$ cat config.mk
export PLATFORM = asap7
export DESIGN_NAME = scs8hd_a221o_bist
export DESIGN_NICKNAME = d
export VERILOG_FILES = /design/src/rtl/scs8hd_bist_pkg.sv /design/src/rtl/scs8hd_bist_misr.sv /design/src/rtl/scs8hd_a221o_bist.sv
export SDC_FILE = /design/constraint.sdc
export NUM_CORES = 1
export LEC_CHECK = 0
export ABC_AREA = 1
export BUFFER_PORTS_ARGS = -buffer_cell BUFx2_ASAP7_75t_R
export CAP_MARGIN = 30
export CELL_PAD_IN_SITES_DETAIL_PLACEMENT = 1
export CELL_PAD_IN_SITES_GLOBAL_PLACEMENT = 2
export CORE_ASPECT_RATIO = 1.1
export CORE_MARGIN = 1.5
export CORE_UTILIZATION = 30
export CORNER = TC
export CTS_BUF_LIST = BUFx2_ASAP7_75t_R BUFx4_ASAP7_75t_R BUFx8_ASAP7_75t_R
export CTS_CLUSTER_SIZE = 25
export DETAILED_ROUTE_END_ITERATION = 10
export PLACE_DENSITY_LB_ADDON = 0.1
export SETUP_SLACK_MARGIN = 50.0
export SYNTH_ARGS = -nofsm -noshare
export SYNTH_HDL_FRONTEND = slang
export SYNTH_SLANG_ARGS = --single-unit
$ cat constraint.sdc
# times in ps, capacitances in fF
create_clock -name CLK -period 659 [get_ports CLK]
set_clock_uncertainty 10 [all_clocks]
set_input_delay 197.7 -clock CLK [delete_from_list [all_inputs] [get_ports CLK]]
set_output_delay 197.7 -clock CLK [all_outputs]
set_load 0.5 [all_outputs]
$ cat src/rtl/scs8hd_bist_pkg.sv
`default_nettype none
// ============================================================================
// Module   : scs8hd_bist_pkg
// Purpose  : Shared definitions for the a221o cell BIST controller:
//            controller state encoding, vector sizing, MISR polynomial and
//            seed, and the golden a221o function X = (A1&A2)|(B1&B2)|C1.
// Ports    : none (package)
// Revision : 1.0  initial release
// ============================================================================
package scs8hd_bist_pkg;

  typedef enum logic [1:0] {
    ST_IDLE = 2'd0,
    ST_RUN  = 2'd1,
    ST_DONE = 2'd2
  } bist_state_e;

  localparam int VEC_W     = 5;
  localparam int VEC_COUNT = 32;

  // x^16 + x^14 + x^13 + x^11 + 1 : taps at bits 14, 13, 11 and 0.
  localparam logic [15:0] MISR_POLY = 16'h6801;
  localparam logic [15:0] MISR_SEED = 16'hFFFF;

  // Vector bit order is {C1,B2,B1,A2,A1}.
  function automatic logic a221o_golden(input logic [VEC_W-1:0] vec);
    return (vec[0] & vec[1]) | (vec[2] & vec[3]) | vec[4];
  endfunction

endpackage : scs8hd_bist_pkg
`default_nettype wire

$ cat src/rtl/scs8hd_bist_misr.sv
`default_nettype none
// ============================================================================
// Module   : scs8hd_bist_misr
// Purpose  : 16-bit single-input signature register (Galois form, shifting
//            toward the MSB) compacting the sampled X stream.
// Ports    : clk       - rising-edge clock
//            rst_n     - asynchronous active-low reset (register -> seed)
//            load      - reseed the register
//            shift     - fold din into the signature
//            din       - serial input bit
//            signature - current register contents
// Revision : 1.0  initial release
// ============================================================================
module scs8hd_bist_misr
  import scs8hd_bist_pkg::*;
(
  input  logic        clk,
  input  logic        rst_n,
  input  logic        load,
  input  logic        shift,
  input  logic        din,
  output logic [15:0] signature
);

  logic feedback;

  // The incoming bit is combined with the bit leaving the top of the register.
  assign feedback = signature[15] ^ din;

  always_ff @(posedge clk or negedge rst_n) begin
    if (!rst_n) begin
      signature <= MISR_SEED;
    end else if (load) begin
      signature <= MISR_SEED;
    end else if (shift) begin
      signature <= {signature[14:0], 1'b0} ^ ({16{feedback}} & MISR_POLY);
    end
  end

endmodule : scs8hd_bist_misr
`default_nettype wire

$ cat src/rtl/scs8hd_a221o_bist.sv
`default_nettype none
// ============================================================================
// Module   : scs8hd_a221o_bist
// Purpose  : Built-in self-test controller for an a221o cell. Walks all 32
//            input vectors onto the cell, samples X at the end of each
//            settle window, compares with the golden function and reports a
//            saturating mismatch count plus pass/fail.
// Macro    : SC_BIST_MISR_EN - adds a 16-bit MISR and the SIGNATURE port.
// Params   : SETTLE_CYCLES (0..15) extra hold cycles per vector
//            FAIL_W        width of FAIL_COUNT
// Ports    : CLK, RESET_B (async active-low), START, X (cell output)
//            A1, A2, B1, B2, C1 - stimulus to the cell
//            BUSY, DONE, PASS, FAIL_COUNT, SIGNATURE (macro only)
// Revision : 1.0  initial release
// ============================================================================
module scs8hd_a221o_bist
  import scs8hd_bist_pkg::*;
#(
  parameter int SETTLE_CYCLES = 1,
  parameter int FAIL_W        = 6
) (
  input  logic              CLK,
  input  logic              RESET_B,
  input  logic              START,
  input  logic              X,
  output logic              A1,
  output logic              A2,
  output logic              B1,
  output logic              B2,
  output logic              C1,
  output logic              BUSY,
  output logic              DONE,
  output logic              PASS,
  output logic [FAIL_W-1:0] FAIL_COUNT
`ifdef SC_BIST_MISR_EN
  ,
  output logic [15:0]       SIGNATURE
`endif
);

  bist_state_e        state;
  logic [VEC_W-1:0]   vec;
  logic [3:0]         settle;
  logic [VEC_W-1:0]   stim;

  logic               accept;
  logic               sample_now;
  logic               mismatch;
  logic [FAIL_W-1:0]  fail_next;

  // START is only honoured outside a run; a held START cannot retrigger RUN.
  assign accept     = START && (state != ST_RUN);
  // Last edge of the current vector's hold window.
  assign sample_now = (state == ST_RUN) && (settle == 4'(SETTLE_CYCLES));
  assign mismatch   = sample_now && (X != a221o_golden(vec));

  // Saturating increment: stops at all-ones.
  always_comb begin
    fail_next = FAIL_COUNT;
    if (mismatch && (FAIL_COUNT != {FAIL_W{1'b1}})) begin
      fail_next = FAIL_COUNT + FAIL_W'(1);
    end
  end

  assign {C1, B2, B1, A2, A1} = stim;

  always_ff @(posedge CLK or negedge RESET_B) begin
    if (!RESET_B) begin
      state      <= ST_IDLE;
      vec        <= '0;
      settle     <= '0;
      stim       <= '0;
      BUSY       <= 1'b0;
      DONE       <= 1'b0;
      PASS       <= 1'b0;
      FAIL_COUNT <= '0;
    end else begin
      case (state)
        ST_IDLE, ST_DONE: begin
          if (accept) begin
            state      <= ST_RUN;
            vec        <= '0;
            settle     <= '0;
            stim       <= '0;
            BUSY       <= 1'b1;
            DONE       <= 1'b0;
            PASS       <= 1'b0;
            FAIL_COUNT <= '0;
          end
        end
        ST_RUN: begin
          FAIL_COUNT <= fail_next;
          if (sample_now) begin
            settle <= '0;
            if (vec == VEC_W'(VEC_COUNT - 1)) begin
              state <= ST_DONE;
              vec   <= '0;
              stim  <= '0;
              BUSY  <= 1'b0;
              DONE  <= 1'b1;
              // Uses the count including this final comparison.
              PASS  <= (fail_next == '0);
            end else begin
              vec  <= vec + VEC_W'(1);
              stim <= vec + VEC_W'(1);
            end
          end else begin
            settle <= settle + 4'd1;
          end
        end
        default: begin
          state <= ST_IDLE;
        end
      endcase
    end
  end

`ifdef SC_BIST_MISR_EN
  scs8hd_bist_misr u_misr (
    .clk       (CLK),
    .rst_n     (RESET_B),
    .load      (accept),
    .shift     (sample_now),
    .din       (X),
    .signature (SIGNATURE)
  );
`endif

endmodule : scs8hd_a221o_bist
`default_nettype wire

=== Word-level counts from Yosys, hierarchy flattened ===
Index checks and enable logic that the tools add are counted.
W data, S select, Z words.

* Add/subtract/negate cells: 3
* Equal/unequal tests: 10
* Mux-type cells: 25
* Bitwise gates (word level): 4
* Reductions and logical operators: 12

{| class="wikitable"
|+ Operators with widths
! operator !! number
|-
| $mux W5 || 3
|-
| $mux W6 || 2
|-
| $pmux W6 S2 || 1
|-
| $pmux W5 S2 || 1
|-
| $mux W1 || 8
|-
| $mux W4 || 2
|-
| $pmux W4 S2 || 1
|-
| $add A6 B1 Y6 const B || 1
|-
| $logic_not A6 Y1 || 1
|-
| $mux W2 || 3
|-
| $ne A6 B6 Y1 const B || 1
|-
| $pmux W1 S2 || 3
|-
| $reduce_and A3 Y1 || 2
|-
| $add A5 B1 Y5 const B || 1
|-
| $eq A5 B5 Y1 const B || 1
|-
| $add A4 B1 Y4 const B || 1
|-
| $eq A4 B1 Y1 const B || 1
|-
| $logic_and A1 B1 Y1 || 4
|-
| $ne A2 B1 Y1 const B || 2
|-
| $ne A2 B2 Y1 const B || 2
|-
| $pmux W2 S2 || 1
|-
| $reduce_and A4 Y1 || 1
|-
| $and A1 B1 Y1 || 2
|-
| $eq A2 B1 Y1 const B || 1
|-
| other kinds (7) || 8
|}

* Register bits: 20
* Output and inout bits: 14
* Logic and storage cells: 61

=== Depth between registers and ports, before layout ===
Gate-level depths: netlist (run 1).

* Depth after elaboration: 11
* Mapped depth: 9
* Mapped depth without buffers: 9

=== Worst setup path after synthesis (run 1) ===
OpenSTA, ideal clock, no wires.

* Path type: input to register
* From: in X
* To: reg PASS
* Data arrival time: 334.1 ps
* Data required time: 625.5 ps
* Slack: 291.4 ps
* Cell stages on the path: 7
* Cells stage by stage: INVx1 NOR3x1 OAI21x1 NOR3x1 NOR2x2 NAND3x1 OAI21x1

* Cells in the longest elaborated chain, start to end: 8

{| class="wikitable"
|+ RTL lines
! element !! line !! source
|-
| from (decl) || scs8hd_a221o_bist.sv:25 || <nowiki>input logic X,</nowiki>
|-
| $ne A1 B1 Y1 || scs8hd_a221o_bist.sv:55 || <nowiki>assign mismatch = sample_now && (X != a221o_golden(vec));</nowiki>
|-
| $logic_and A1 B1 Y1 || scs8hd_a221o_bist.sv:55 ||
|-
| $logic_and A1 B1 Y1 || scs8hd_a221o_bist.sv:60 || <nowiki>if (mismatch && (FAIL_COUNT != {FAIL_W{1'b1}})) begin</nowiki>
|-
| $mux W6 || scs8hd_a221o_bist.sv:60 ||
|-
| $logic_not A6 Y1 || scs8hd_a221o_bist.sv:102 || <nowiki>PASS <= (fail_next == '0);</nowiki>
|-
| $mux W1 || scs8hd_a221o_bist.sv:95 || <nowiki>if (vec == VEC_W'(VEC_COUNT - 1)) begin</nowiki>
|-
| $mux W1 || scs8hd_a221o_bist.sv:93 || <nowiki>if (sample_now) begin</nowiki>
|-
| $pmux W1 S2 || scs8hd_a221o_bist.sv:78 || <nowiki>case (state)</nowiki>
|-
| to (signal assigned) || scs8hd_a221o_bist.sv:102 ||
|-
| to (decl) || scs8hd_a221o_bist.sv:33 || <nowiki>output logic PASS,</nowiki>
|}

No other way between the ends. The select of a mux whose other input is x is not followed.
A chain may end at the register's enable or synchronous reset.

=== Final worst setup path (run 1) ===
* From: reg FAIL_COUNT[5]
* To: out FAIL_COUNT[5]

{| class="wikitable"
|+ RTL lines
! element !! line !! source
|-
| from (decl) || scs8hd_a221o_bist.sv:34 || <nowiki>output logic [FAIL_W-1:0] FAIL_COUNT</nowiki>
|-
| from (signal assigned) || scs8hd_a221o_bist.sv:92 || <nowiki>FAIL_COUNT <= fail_next;</nowiki>
|}

No word-level cell between the ends.

==> impl_metrics.csv, run 1 <==
group,metric,value,unit
final_layout,synthToLayoutAreaGrowth,20.7,%
final_layout,final_util,37.8,%
detailed_routing,firstDrtPassIters,2,
detailed_routing,vias_per_cell,5.42,
yosys,yosysSeqAreaShare,39.2,%
timing,max_freq,2480,MHz
yosys,synth_top_area_share,39.2,%
clock_tree,clkTransAtPathRegs,37,ps
global_route,overflow,0,
power,switching_share,43.5,%
power,p_comb_share,49.7,%
final_layout,fill_cells,394,
flow_run,cap_violations,0,
setup_path,reg2reg_setup_slack,357,ps
final_layout,antenna_cells,0,
power,seqPwrFrac,37.7,%
yosys,synthTopCellsByArea,"DFFASRHQNx1 39%, OAI21x1 6.6%, NAND2x1 6.3%, INVx1 5.9%, NAND3x1 5.0%",
floorplan,die-area,122,um^2
detailed_routing,vias,1291,
global_route,grt_pass1_vias,1322,
final_layout,drive_gt1_share,27.5,%
global_route,grt_max_degree,21,
clock_tree,hold_buffers,0,
global_route,grt_pass1_wl,656,um
setup_path,reg2reg_depth,7,
timing,slew_violations,0,
yosys,synth_cells,140,
yosys,synth_area_leader_cell,"DFFASRHQNx1",
detailed_routing,drt_iter0_markers,15,
yosys,ys_ff_latch,20,
clock_tree,clk_latency,47,ps
detailed_routing,m2Wirelength,160,um
detailed_routing,wl_per_cell,1.61,um
hold_path,hold_class,"reg -> reg",
placement,dp_hpwl,310,um
setup_path,timing.rr.end,"PASS",
timing,relSlewSlack,71.4,%
detailed_routing,postRouteAntennaNets,0,
detailed_routing,wl,383,um
final_layout,layout_common_cells,"26 x INVx1, 20 x DFFASRHQNx1, 20 x TIEHIx1, 20 x BUFx2, 14 x NAND2x1",
clock_tree,root_buffer,"BUFx2",
detailed_routing,wl_m4,22,um
clock_tree,postCtsSetupRepairBufs,0,
power,peakVddDrop,1.07,mV
clock_tree,numCtsBuffers,3,
clock_tree,cts_max_level,1,
setup_path,crit_required,451,ps
yosys,netlist-cell-type-count,25,
placement,placement.io_buffers,17,
detailed_routing,wl_m3,193,um
power,internal_power,96.4,uW
detailed_routing,drc,0,
placement,gp_congestion,0.496,
setup_path,worst_ep_arrival_time,196,ps
setup_path,crit_fanout,4,
timing,worstMarginPinSlew,91.4,ps
power,switching_power,74.2,uW
floorplan,boundaryPins,18,
global_route,grt_usage,4.14,%
clock_tree,ctsResizeCount,0,
timing,fin_setup_tns,0,ps
timing,final_hold_viol_count,0,
final_layout,layout_commonest_cell,"INVx1",
yosys,yosysWarnings,1,
clock_tree,cts_tree,"built",
floorplan,core_area,61.7,um^2
setup_path,critPathKind,"reg -> out",
setup_path,cp-end-kind,"primary output",
timing,grt_setup_unrepaired,"false",
setup_path,crit_start,"FAIL_COUNT[5]",
timing,period_share,61.2,%
yosys,netlist_area,19.3,um^2
floorplan,rows,30,
timing,fin_crit,403,ps
power,finalPower,171,uW
yosys,syn_avg_cell_area,0.138,um^2
floorplan,die_h,11.4,um
power,cellLeakagePower,14.7,nW
timing,finalSetupViolCount,0,
clock_tree,cts.sinks,20,
final_layout,fin_nets,183,
power,clockPowerShare,12.6,%
setup_path,crit_path_start_kind,"register",
setup_path,reg2reg_from,"state[0]",
power,p_per_area,7320,nW/um^2
status,status,"complete, no violations",
setup_path,cp-endpoint,"FAIL_COUNT[5]",
floorplan,chipWidth,10.7,um
clock_tree,clockBufferDepth,2,
floorplan,initial_core_util,31.3,%
==> synthesized netlist by cell type (all sizes together) <==
library cell,n
OAI22,2
DFFASRHQN,20
OR3,1
AOI21,2
AOI22,1
INV,32
OAI21,11
TIEHI,1
NOR2,12
AO32,6
NOR3,3
AO22,1
NAND3,8
AO21,10
NAND2,15
BUF,2
XOR2,3
OA21,2
AND2,8
==> worst max-delay path, cell delays in order, from the launching register on <==
cell	delay, ps
DFFASRHQNx1	87
INVx1	35
BUFx2	27
==> metal layers <==
metal / share of wire [%] / global-route usage [%]
M7: 0 / 0
M6: 0 / 0
M5: 1.8 / 0.895
M4: 5.7 / 1.30
M3: 50 / 8.47
M2: 42 / 9.34
==> logic make-up (layout without fill, tap and decap cells) <==
group	after synthesis	count (layout)	share of synthesized area, %
flops	20	20	39.2
xor+xnor	3	3	2.49
other cells	1	20	0.226
simple gates	47	47	28.9
compound gates	35	35	20.0
buf+inv	34	53	9.13
==> stage by stage <==
step,hold WS (ps),cells,setup WS [ps],area [um^2]
after floorplan,45.1,159,291,20.1
after global placement,49.8,234,255,22.9
after detailed placement,49.9,234,255,22.9
after CTS,48.1,238,252,23.3
after global routing,50.0,238,246,23.3
final,47.0,238,256,23.3
==> layout make-up <==
cell class | count | area, um^2 | share of cell area, %
flip-flops and latches | 20 | 7.58 | 32.5
repair buffers | 17 | 1.24 | 5.32
inverters | 32 | 1.55 | 6.63
tie cells | 20 | 0.875 | 3.75
multi-input cells | 85 | 9.93 | 42.6
well taps | 60 | 1.75 | 7.50
clock buffers | 4 | 0.394 | 1.69
==> sequential cells by signal (all words and copies together), names as in the netlist <==
register and flops:
settle 4, DONE 1, PASS 1, BUSY 1, stim 5, state 2, FAIL_COUNT 6
==> how the worst min path moves through the flow <==
stage | to | from | slack (ps) | depth (start not counted)
3_3_place_gp | DONE | DONE | 50 | 1
5_1_grt | DONE | DONE | 50 | 1
3_5_place_dp | DONE | DONE | 50 | 1
4_1_cts | DONE | DONE | 48 | 1
6_report | DONE | DONE | 47 | 1
2_1_floorplan | DONE | DONE | 45 | 1
==> power by group through the flow <==
stage | registers (mW) | logic, mW | clock network, mW
after floorplan | 0.0622 | 0.0740 | 0
after global placement | 0.0655 | 0.0852 | 0
after detailed placement | 0.0658 | 0.0860 | 0
after CTS | 0.0645 | 0.0861 | 0.0224
after global routing | 0.0655 | 0.0906 | 0.0235
final | 0.0643 | 0.0849 | 0.0215
No activity file was read; power rests on OpenSTA's default activity.
==> run 2: changes to the inputs <==
Clock period 659 ps to 420 ps, I/O delays scaled along.
==> impl_metrics.csv, run 2 (synthesis results as in run 1) <==
group,metric,value,unit
global_route,grt_max_degree,21,
floorplan,chipWidth,10.7,um
power,clockPowerShare,12.6,%
final_layout,fin_nets,183,
final_layout,layout_commonest_cell,"INVx1",
floorplan,initial_core_util,31.3,%
power,seqPwrFrac,37.7,%
clock_tree,clockBufferDepth,2,
detailed_routing,wl_per_cell,1.63,um
power,finalPower,268,uW
global_route,overflow,0,
power,p_per_area,11500,nW/um^2
detailed_routing,postRouteAntennaNets,0,
floorplan,core_area,61.7,um^2
timing,max_freq,3020,MHz
timing,worstMarginPinSlew,93.0,ps
final_layout,final_area,23.3,um^2
placement,placement.io_buffers,17,
setup_path,reg2reg_depth,7,
clock_tree,cts_max_level,1,
status,status,"complete, no violations",
global_route,grt_pass1_vias,1312,
final_layout,largest_register_ffs,6,
setup_path,cpPeakStageDelay,87,ps
final_layout,synthToLayoutAreaGrowth,20.7,%
setup_path,cp-endpoint,"FAIL_COUNT[5]",
detailed_routing,vias_per_cell,5.41,
floorplan,die_h,11.4,um
clock_tree,postCtsSetupRepairBufs,0,
power,switching_power,116,uW
clock_tree,clk_latency,47,ps
clock_tree,ctsResizeCount,0,
detailed_routing,wl,387,um
final_layout,top_regs,"FAIL_COUNT: 6 flops, stim: 5 flops, settle: 4 flops",
final_layout,antenna_cells,0,
detailed_routing,firstDrtPassIters,2,
setup_path,crit_fanout,4,
setup_path,crit_start,"FAIL_COUNT[5]",
timing,finalSetupViolCount,0,
final_layout,final_cells,238,
global_route,grt_pass1_wl,649,um
global_route,grt_usage,4.10,%
flow_run,cap_violations,0,
power,peakVddDrop,1.67,mV
power,internal_power,151,uW
clock_tree,cts_tree,"built",
floorplan,die-area,122,um^2
detailed_routing,drc,0,
floorplan,boundaryPins,18,
clock_tree,clkTransAtPathRegs,36,ps
timing,fin_crit,332,ps
placement,gp_congestion,0.496,
detailed_routing,drt_iter0_markers,16,
timing,fin_setup_tns,0,ps
setup_path,critPathKind,"reg -> out",
timing,relSlewSlack,70.9,%
placement,placed_cells,234,
hold_path,hold_class,"reg -> reg",
timing,final_hold_viol_count,0,
setup_path,worst_ep_arrival_time,196,ps
final_layout,ff_latch_area,7.58,um^2
timing,slew_violations,0,
clock_tree,cts.sinks,20,
power,cellLeakagePower,14.7,nW
setup_path,reg2reg_from,"state[0]",
setup_path,crit_path_start_kind,"register",
placement,place_area,22.9,um^2
power,switching_share,43.5,%
timing,period_share,78.9,%
clock_tree,hold_buffers,0,
clock_tree,root_buffer,"BUFx2",
placement,dp_hpwl,310,um
floorplan,rows,30,
final_layout,multi_input_area,9.93,um^2
final_layout,fill_cells,398,
setup_path,timing.rr.end,"PASS",
timing,grt_setup_unrepaired,"false",
setup_path,crit_slowest_cell,"DFFASRHQNx1",
placement,place_ws,87.6,ps
setup_path,reg2reg_setup_slack,120,ps
final_layout,top_register,"FAIL_COUNT",
timing,worst_slack,88.5,ps
final_layout,drive_gt1_share,27.5,%
power,p_comb_share,49.7,%
setup_path,crit_required,284,ps
setup_path,crit_chain,"INVx1, BUFx2",
detailed_routing,vias,1287,
final_layout,layout_common_cells,"26 x INVx1, 20 x DFFASRHQNx1, 20 x TIEHIx1, 20 x BUFx2, 14 x NAND2x1",
clock_tree,numCtsBuffers,3,
setup_path,cp-end-kind,"primary output",
## run 2: cell counts in the layout (fill, tap and decap cells not counted)
No cell type changed its count.
## run 2: worst max-delay path, delay by kind of cell, from the launching register on
family                 cells  cell delay [ps]
buffers and inverters      2               61
DFF                        1               87
## run 2: final cells by class
class	count	share of cell area, %
Sequential cell	20	32.5
Multi-Input combinational cell	85	42.6
Inverter	32	6.63
Clock buffer	4	1.69
Tie cell	20	3.75
Tap cell	60	7.50
Timing Repair Buffer	17	5.32
## run 2: worst min path at each step
stage                     start  endpoint  slack (ps)  depth (start not counted)
after floorplan            DONE      DONE          45                          1
after global placement     DONE      DONE          50                          1
after detailed placement   DONE      DONE          50                          1
after CTS                  DONE      DONE          48                          1
after global routing       DONE      DONE          50                          1
final                      DONE      DONE          47                          1
## run 2: layer usage
layer | vias up | wire [um] | GRT usage, %
M7 | - | 0 | 0
M6 | 0 | 0 | 0
M5 | 0 | 7 | 0.895
M4 | 10 | 20 | 1.27
M3 | 38 | 197 | 8.54
M2 | 738 | 161 | 9.09
M1 | 501 | - | -
## run 2: per-stage QoR
step	utilization [%]	hold WS, ps
4_1_cts	37.8	48.1
3_3_place_gp	37.2	49.8
6_report	37.8	47.1
3_5_place_dp	37.2	49.9
5_1_grt	37.8	49.9
2_1_floorplan	-	45.1
## run 2: power groups by stage
stage	Clock (mW)	Combinational, mW	Sequential, mW
after detailed placement	0	0.135	0.103
after floorplan	0	0.116	0.0976
final	0.0337	0.133	0.101
after CTS	0.0351	0.135	0.101
after global routing	0.0367	0.142	0.103
after global placement	0	0.134	0.103
==> run 3: changes to the inputs <==
Clock period 420 ps to 284 ps, I/O delays scaled along.
==> impl_metrics.csv, run 3 (synthesis results as in run 1) <==
group,metric,value,unit
clock_tree,cts_tree,"built",
setup_path,crit_chain,"BUFx3, INVx2, BUFx3",
timing,fin_crit,269,ps
setup_path,timing.rr.end,"PASS",
final_layout,drive_gt1_share,50.2,%
setup_path,critPathKind,"reg -> out",
floorplan,rows,30,
setup_path,critPathTopFamily,"flip-flops",
global_route,overflow,0,
global_route,grt_max_degree,21,
timing,worstMarginPinSlew,91.3,ps
floorplan,core_area,61.7,um^2
clock_tree,hold_buffers,0,
final_layout,largest_register_ffs,6,
setup_path,worst_ep_arrival_time,174,ps
status,status,"complete, no violations",
global_route,grt_pass1_vias,1510,
clock_tree,clkTransAtPathRegs,38,ps
timing,max_freq,3710,MHz
timing,slew_violations,0,
flow_run,cap_violations,0,
hold_path,hold_class,"in -> async",
final_layout,layout_commonest_cell,"BUFx3",
setup_path,crit_start,"stim[1]",
detailed_routing,drc,0,
placement,dp_hpwl,332,um
placement,placement.io_buffers,17,
timing,grt_setup_unrepaired,"true",
timing,relSlewSlack,71.5,%
final_layout,layout_common_cells,"59 x BUFx3, 20 x DFFASRHQNx1, 20 x TIEHIx1",
detailed_routing,firstDrtPassIters,2,
setup_path,cpMostUsedCell,"BUFx3",
placement,place_area,24.0,um^2
final_layout,antenna_cells,0,
floorplan,die-area,122,um^2
power,cellLeakagePower,24.7,nW
detailed_routing,wl_m3,237,um
timing,worst_slack,14.6,ps
setup_path,cp-endpoint,"A2",
detailed_routing,vias,1495,
setup_path,cp-end-kind,"primary output",
detailed_routing,vias_per_cell,5.17,
clock_tree,numCtsBuffers,3,
setup_path,reg2reg_setup_slack,18,ps
final_layout,synthToLayoutAreaGrowth,48.7,%
detailed_routing,drt_iter0_markers,24,
detailed_routing,wl_m4,18,um
setup_path,worst-path-buf-inv,3,
clock_tree,cts.sinks,20,
setup_path,reg2reg_depth,9,
setup_path,crit_required,189,ps
setup_path,reg2reg_from,"stim[4]",
setup_path,path_depth,3,
detailed_routing,postRouteAntennaNets,0,
clock_tree,clk_latency,48,ps
power,peakVddDrop,3.00,mV
setup_path,crit_path_start_kind,"register",
final_layout,top_regs,"FAIL_COUNT: 6 flops, stim: 5 flops, settle: 4 flops",
clock_tree,root_buffer,"BUFx2",
setup_path,cpPeakStageDelay,77,ps
clock_tree,clockBufferDepth,2,
clock_tree,cts_max_level,1,
detailed_routing,wl,440,um
placement,place_ws,-3.71,ps
final_layout,fin_nets,234,
timing,finalSetupViolCount,0,
timing,whs,32.8,ps
floorplan,boundaryPins,18,
setup_path,crit_fanout,2,
floorplan,chipWidth,10.7,um
floorplan,initial_core_util,31.3,%
detailed_routing,wl_per_cell,1.52,um
power,p_per_area,17700,nW/um^2
final_layout,top_register,"FAIL_COUNT",
setup_path,crit_slowest_cell,"DFFASRHQNx1",
detailed_routing,m2Wirelength,176,um
final_layout,final_area,28.7,um^2
power,finalPower,509,uW
timing,final_hold_viol_count,0,
global_route,grt_pass1_wl,713,um
timing,period_share,94.9,%
floorplan,die_h,11.4,um
global_route,grt_usage,4.58,%
placement,gp_congestion,0.515,
[run 3: changes by cell type in the layout (fill, tap and decap cells not counted), moves of 2 or more]
| cell | before | now |
|---|---|---|
| AND2x4 | 0 | 3 |
| BUFx3 | 0 | 59 |
| INVx2 | 5 | 15 |
| INVx1 | 26 | 14 |
| BUFx6f | 0 | 5 |
| INVx3 | 0 | 2 |
| AND2x2 | 8 | 5 |
| BUFx2 | 20 | 7 |
[run 3: worst min-delay path by stage]
stage / slack [ps] / from / endpoint / depth (start not counted)
detailed placement: 47 / DONE / DONE / 1
floorplan: 45 / DONE / DONE / 1
finish: 33 / RESET_B / stim[4] / 1
CTS: 33 / RESET_B / stim[0] / 1
global route: 32 / RESET_B / stim[0] / 1
global placement: 47 / DONE / DONE / 1
[run 3: power breakdown]
part	internal (mW)	switching (mW)
sequential	0.110	0.0248
clock	0.0227	0.0275
combinational	0.175	0.149
total	0.308	0.201
[run 3: layer usage]
metal  share of wire, %  GRT usage [%]
M6                    0              0
M5                  1.8           1.09
M3                   54           10.2
M4                  4.1           1.14
M7                    0              0
M2                   40           9.52
[run 3: area by class of cell]
class / count / area (um^2)
well taps: 60 / 1.75
clock buffers: 4 / 0.394
inverters: 32 / 1.75
tie cells: 20 / 0.875
flip-flops and latches: 20 / 7.58
fillers: 455 / 33.0
repair buffers: 68 / 6.18
multi-input cells: 85 / 10.2
[run 3: worst reg2reg max path: stages, from the launching register on]
cell	delay, ps
DFFASRHQNx1	73
OAI21x1	27
OAI21x1	24
INVx2	11
OAI21x1	20
BUFx6f	25
OAI21x1	13
NAND2x1	19
NAND3x1	13
OAI21x1	13
[run 3: per-stage QoR]
step           util [%]  setup TNS, ps  cells
2_1_floorplan         -              0    159
3_3_place_gp       38.9        -0.0433    246
3_5_place_dp       38.9          -3.71    246
4_1_cts            44.3              0    274
5_1_grt            46.6              0    289
6_report           46.6              0    289
[run 3: repair_timing]
item / in CTS / in global routing
gates resized for setup: 30 / 6
endpoints found under the setup margin: 30 / 32
setup buffers: 24 / 15
pin swaps: 14 / 19
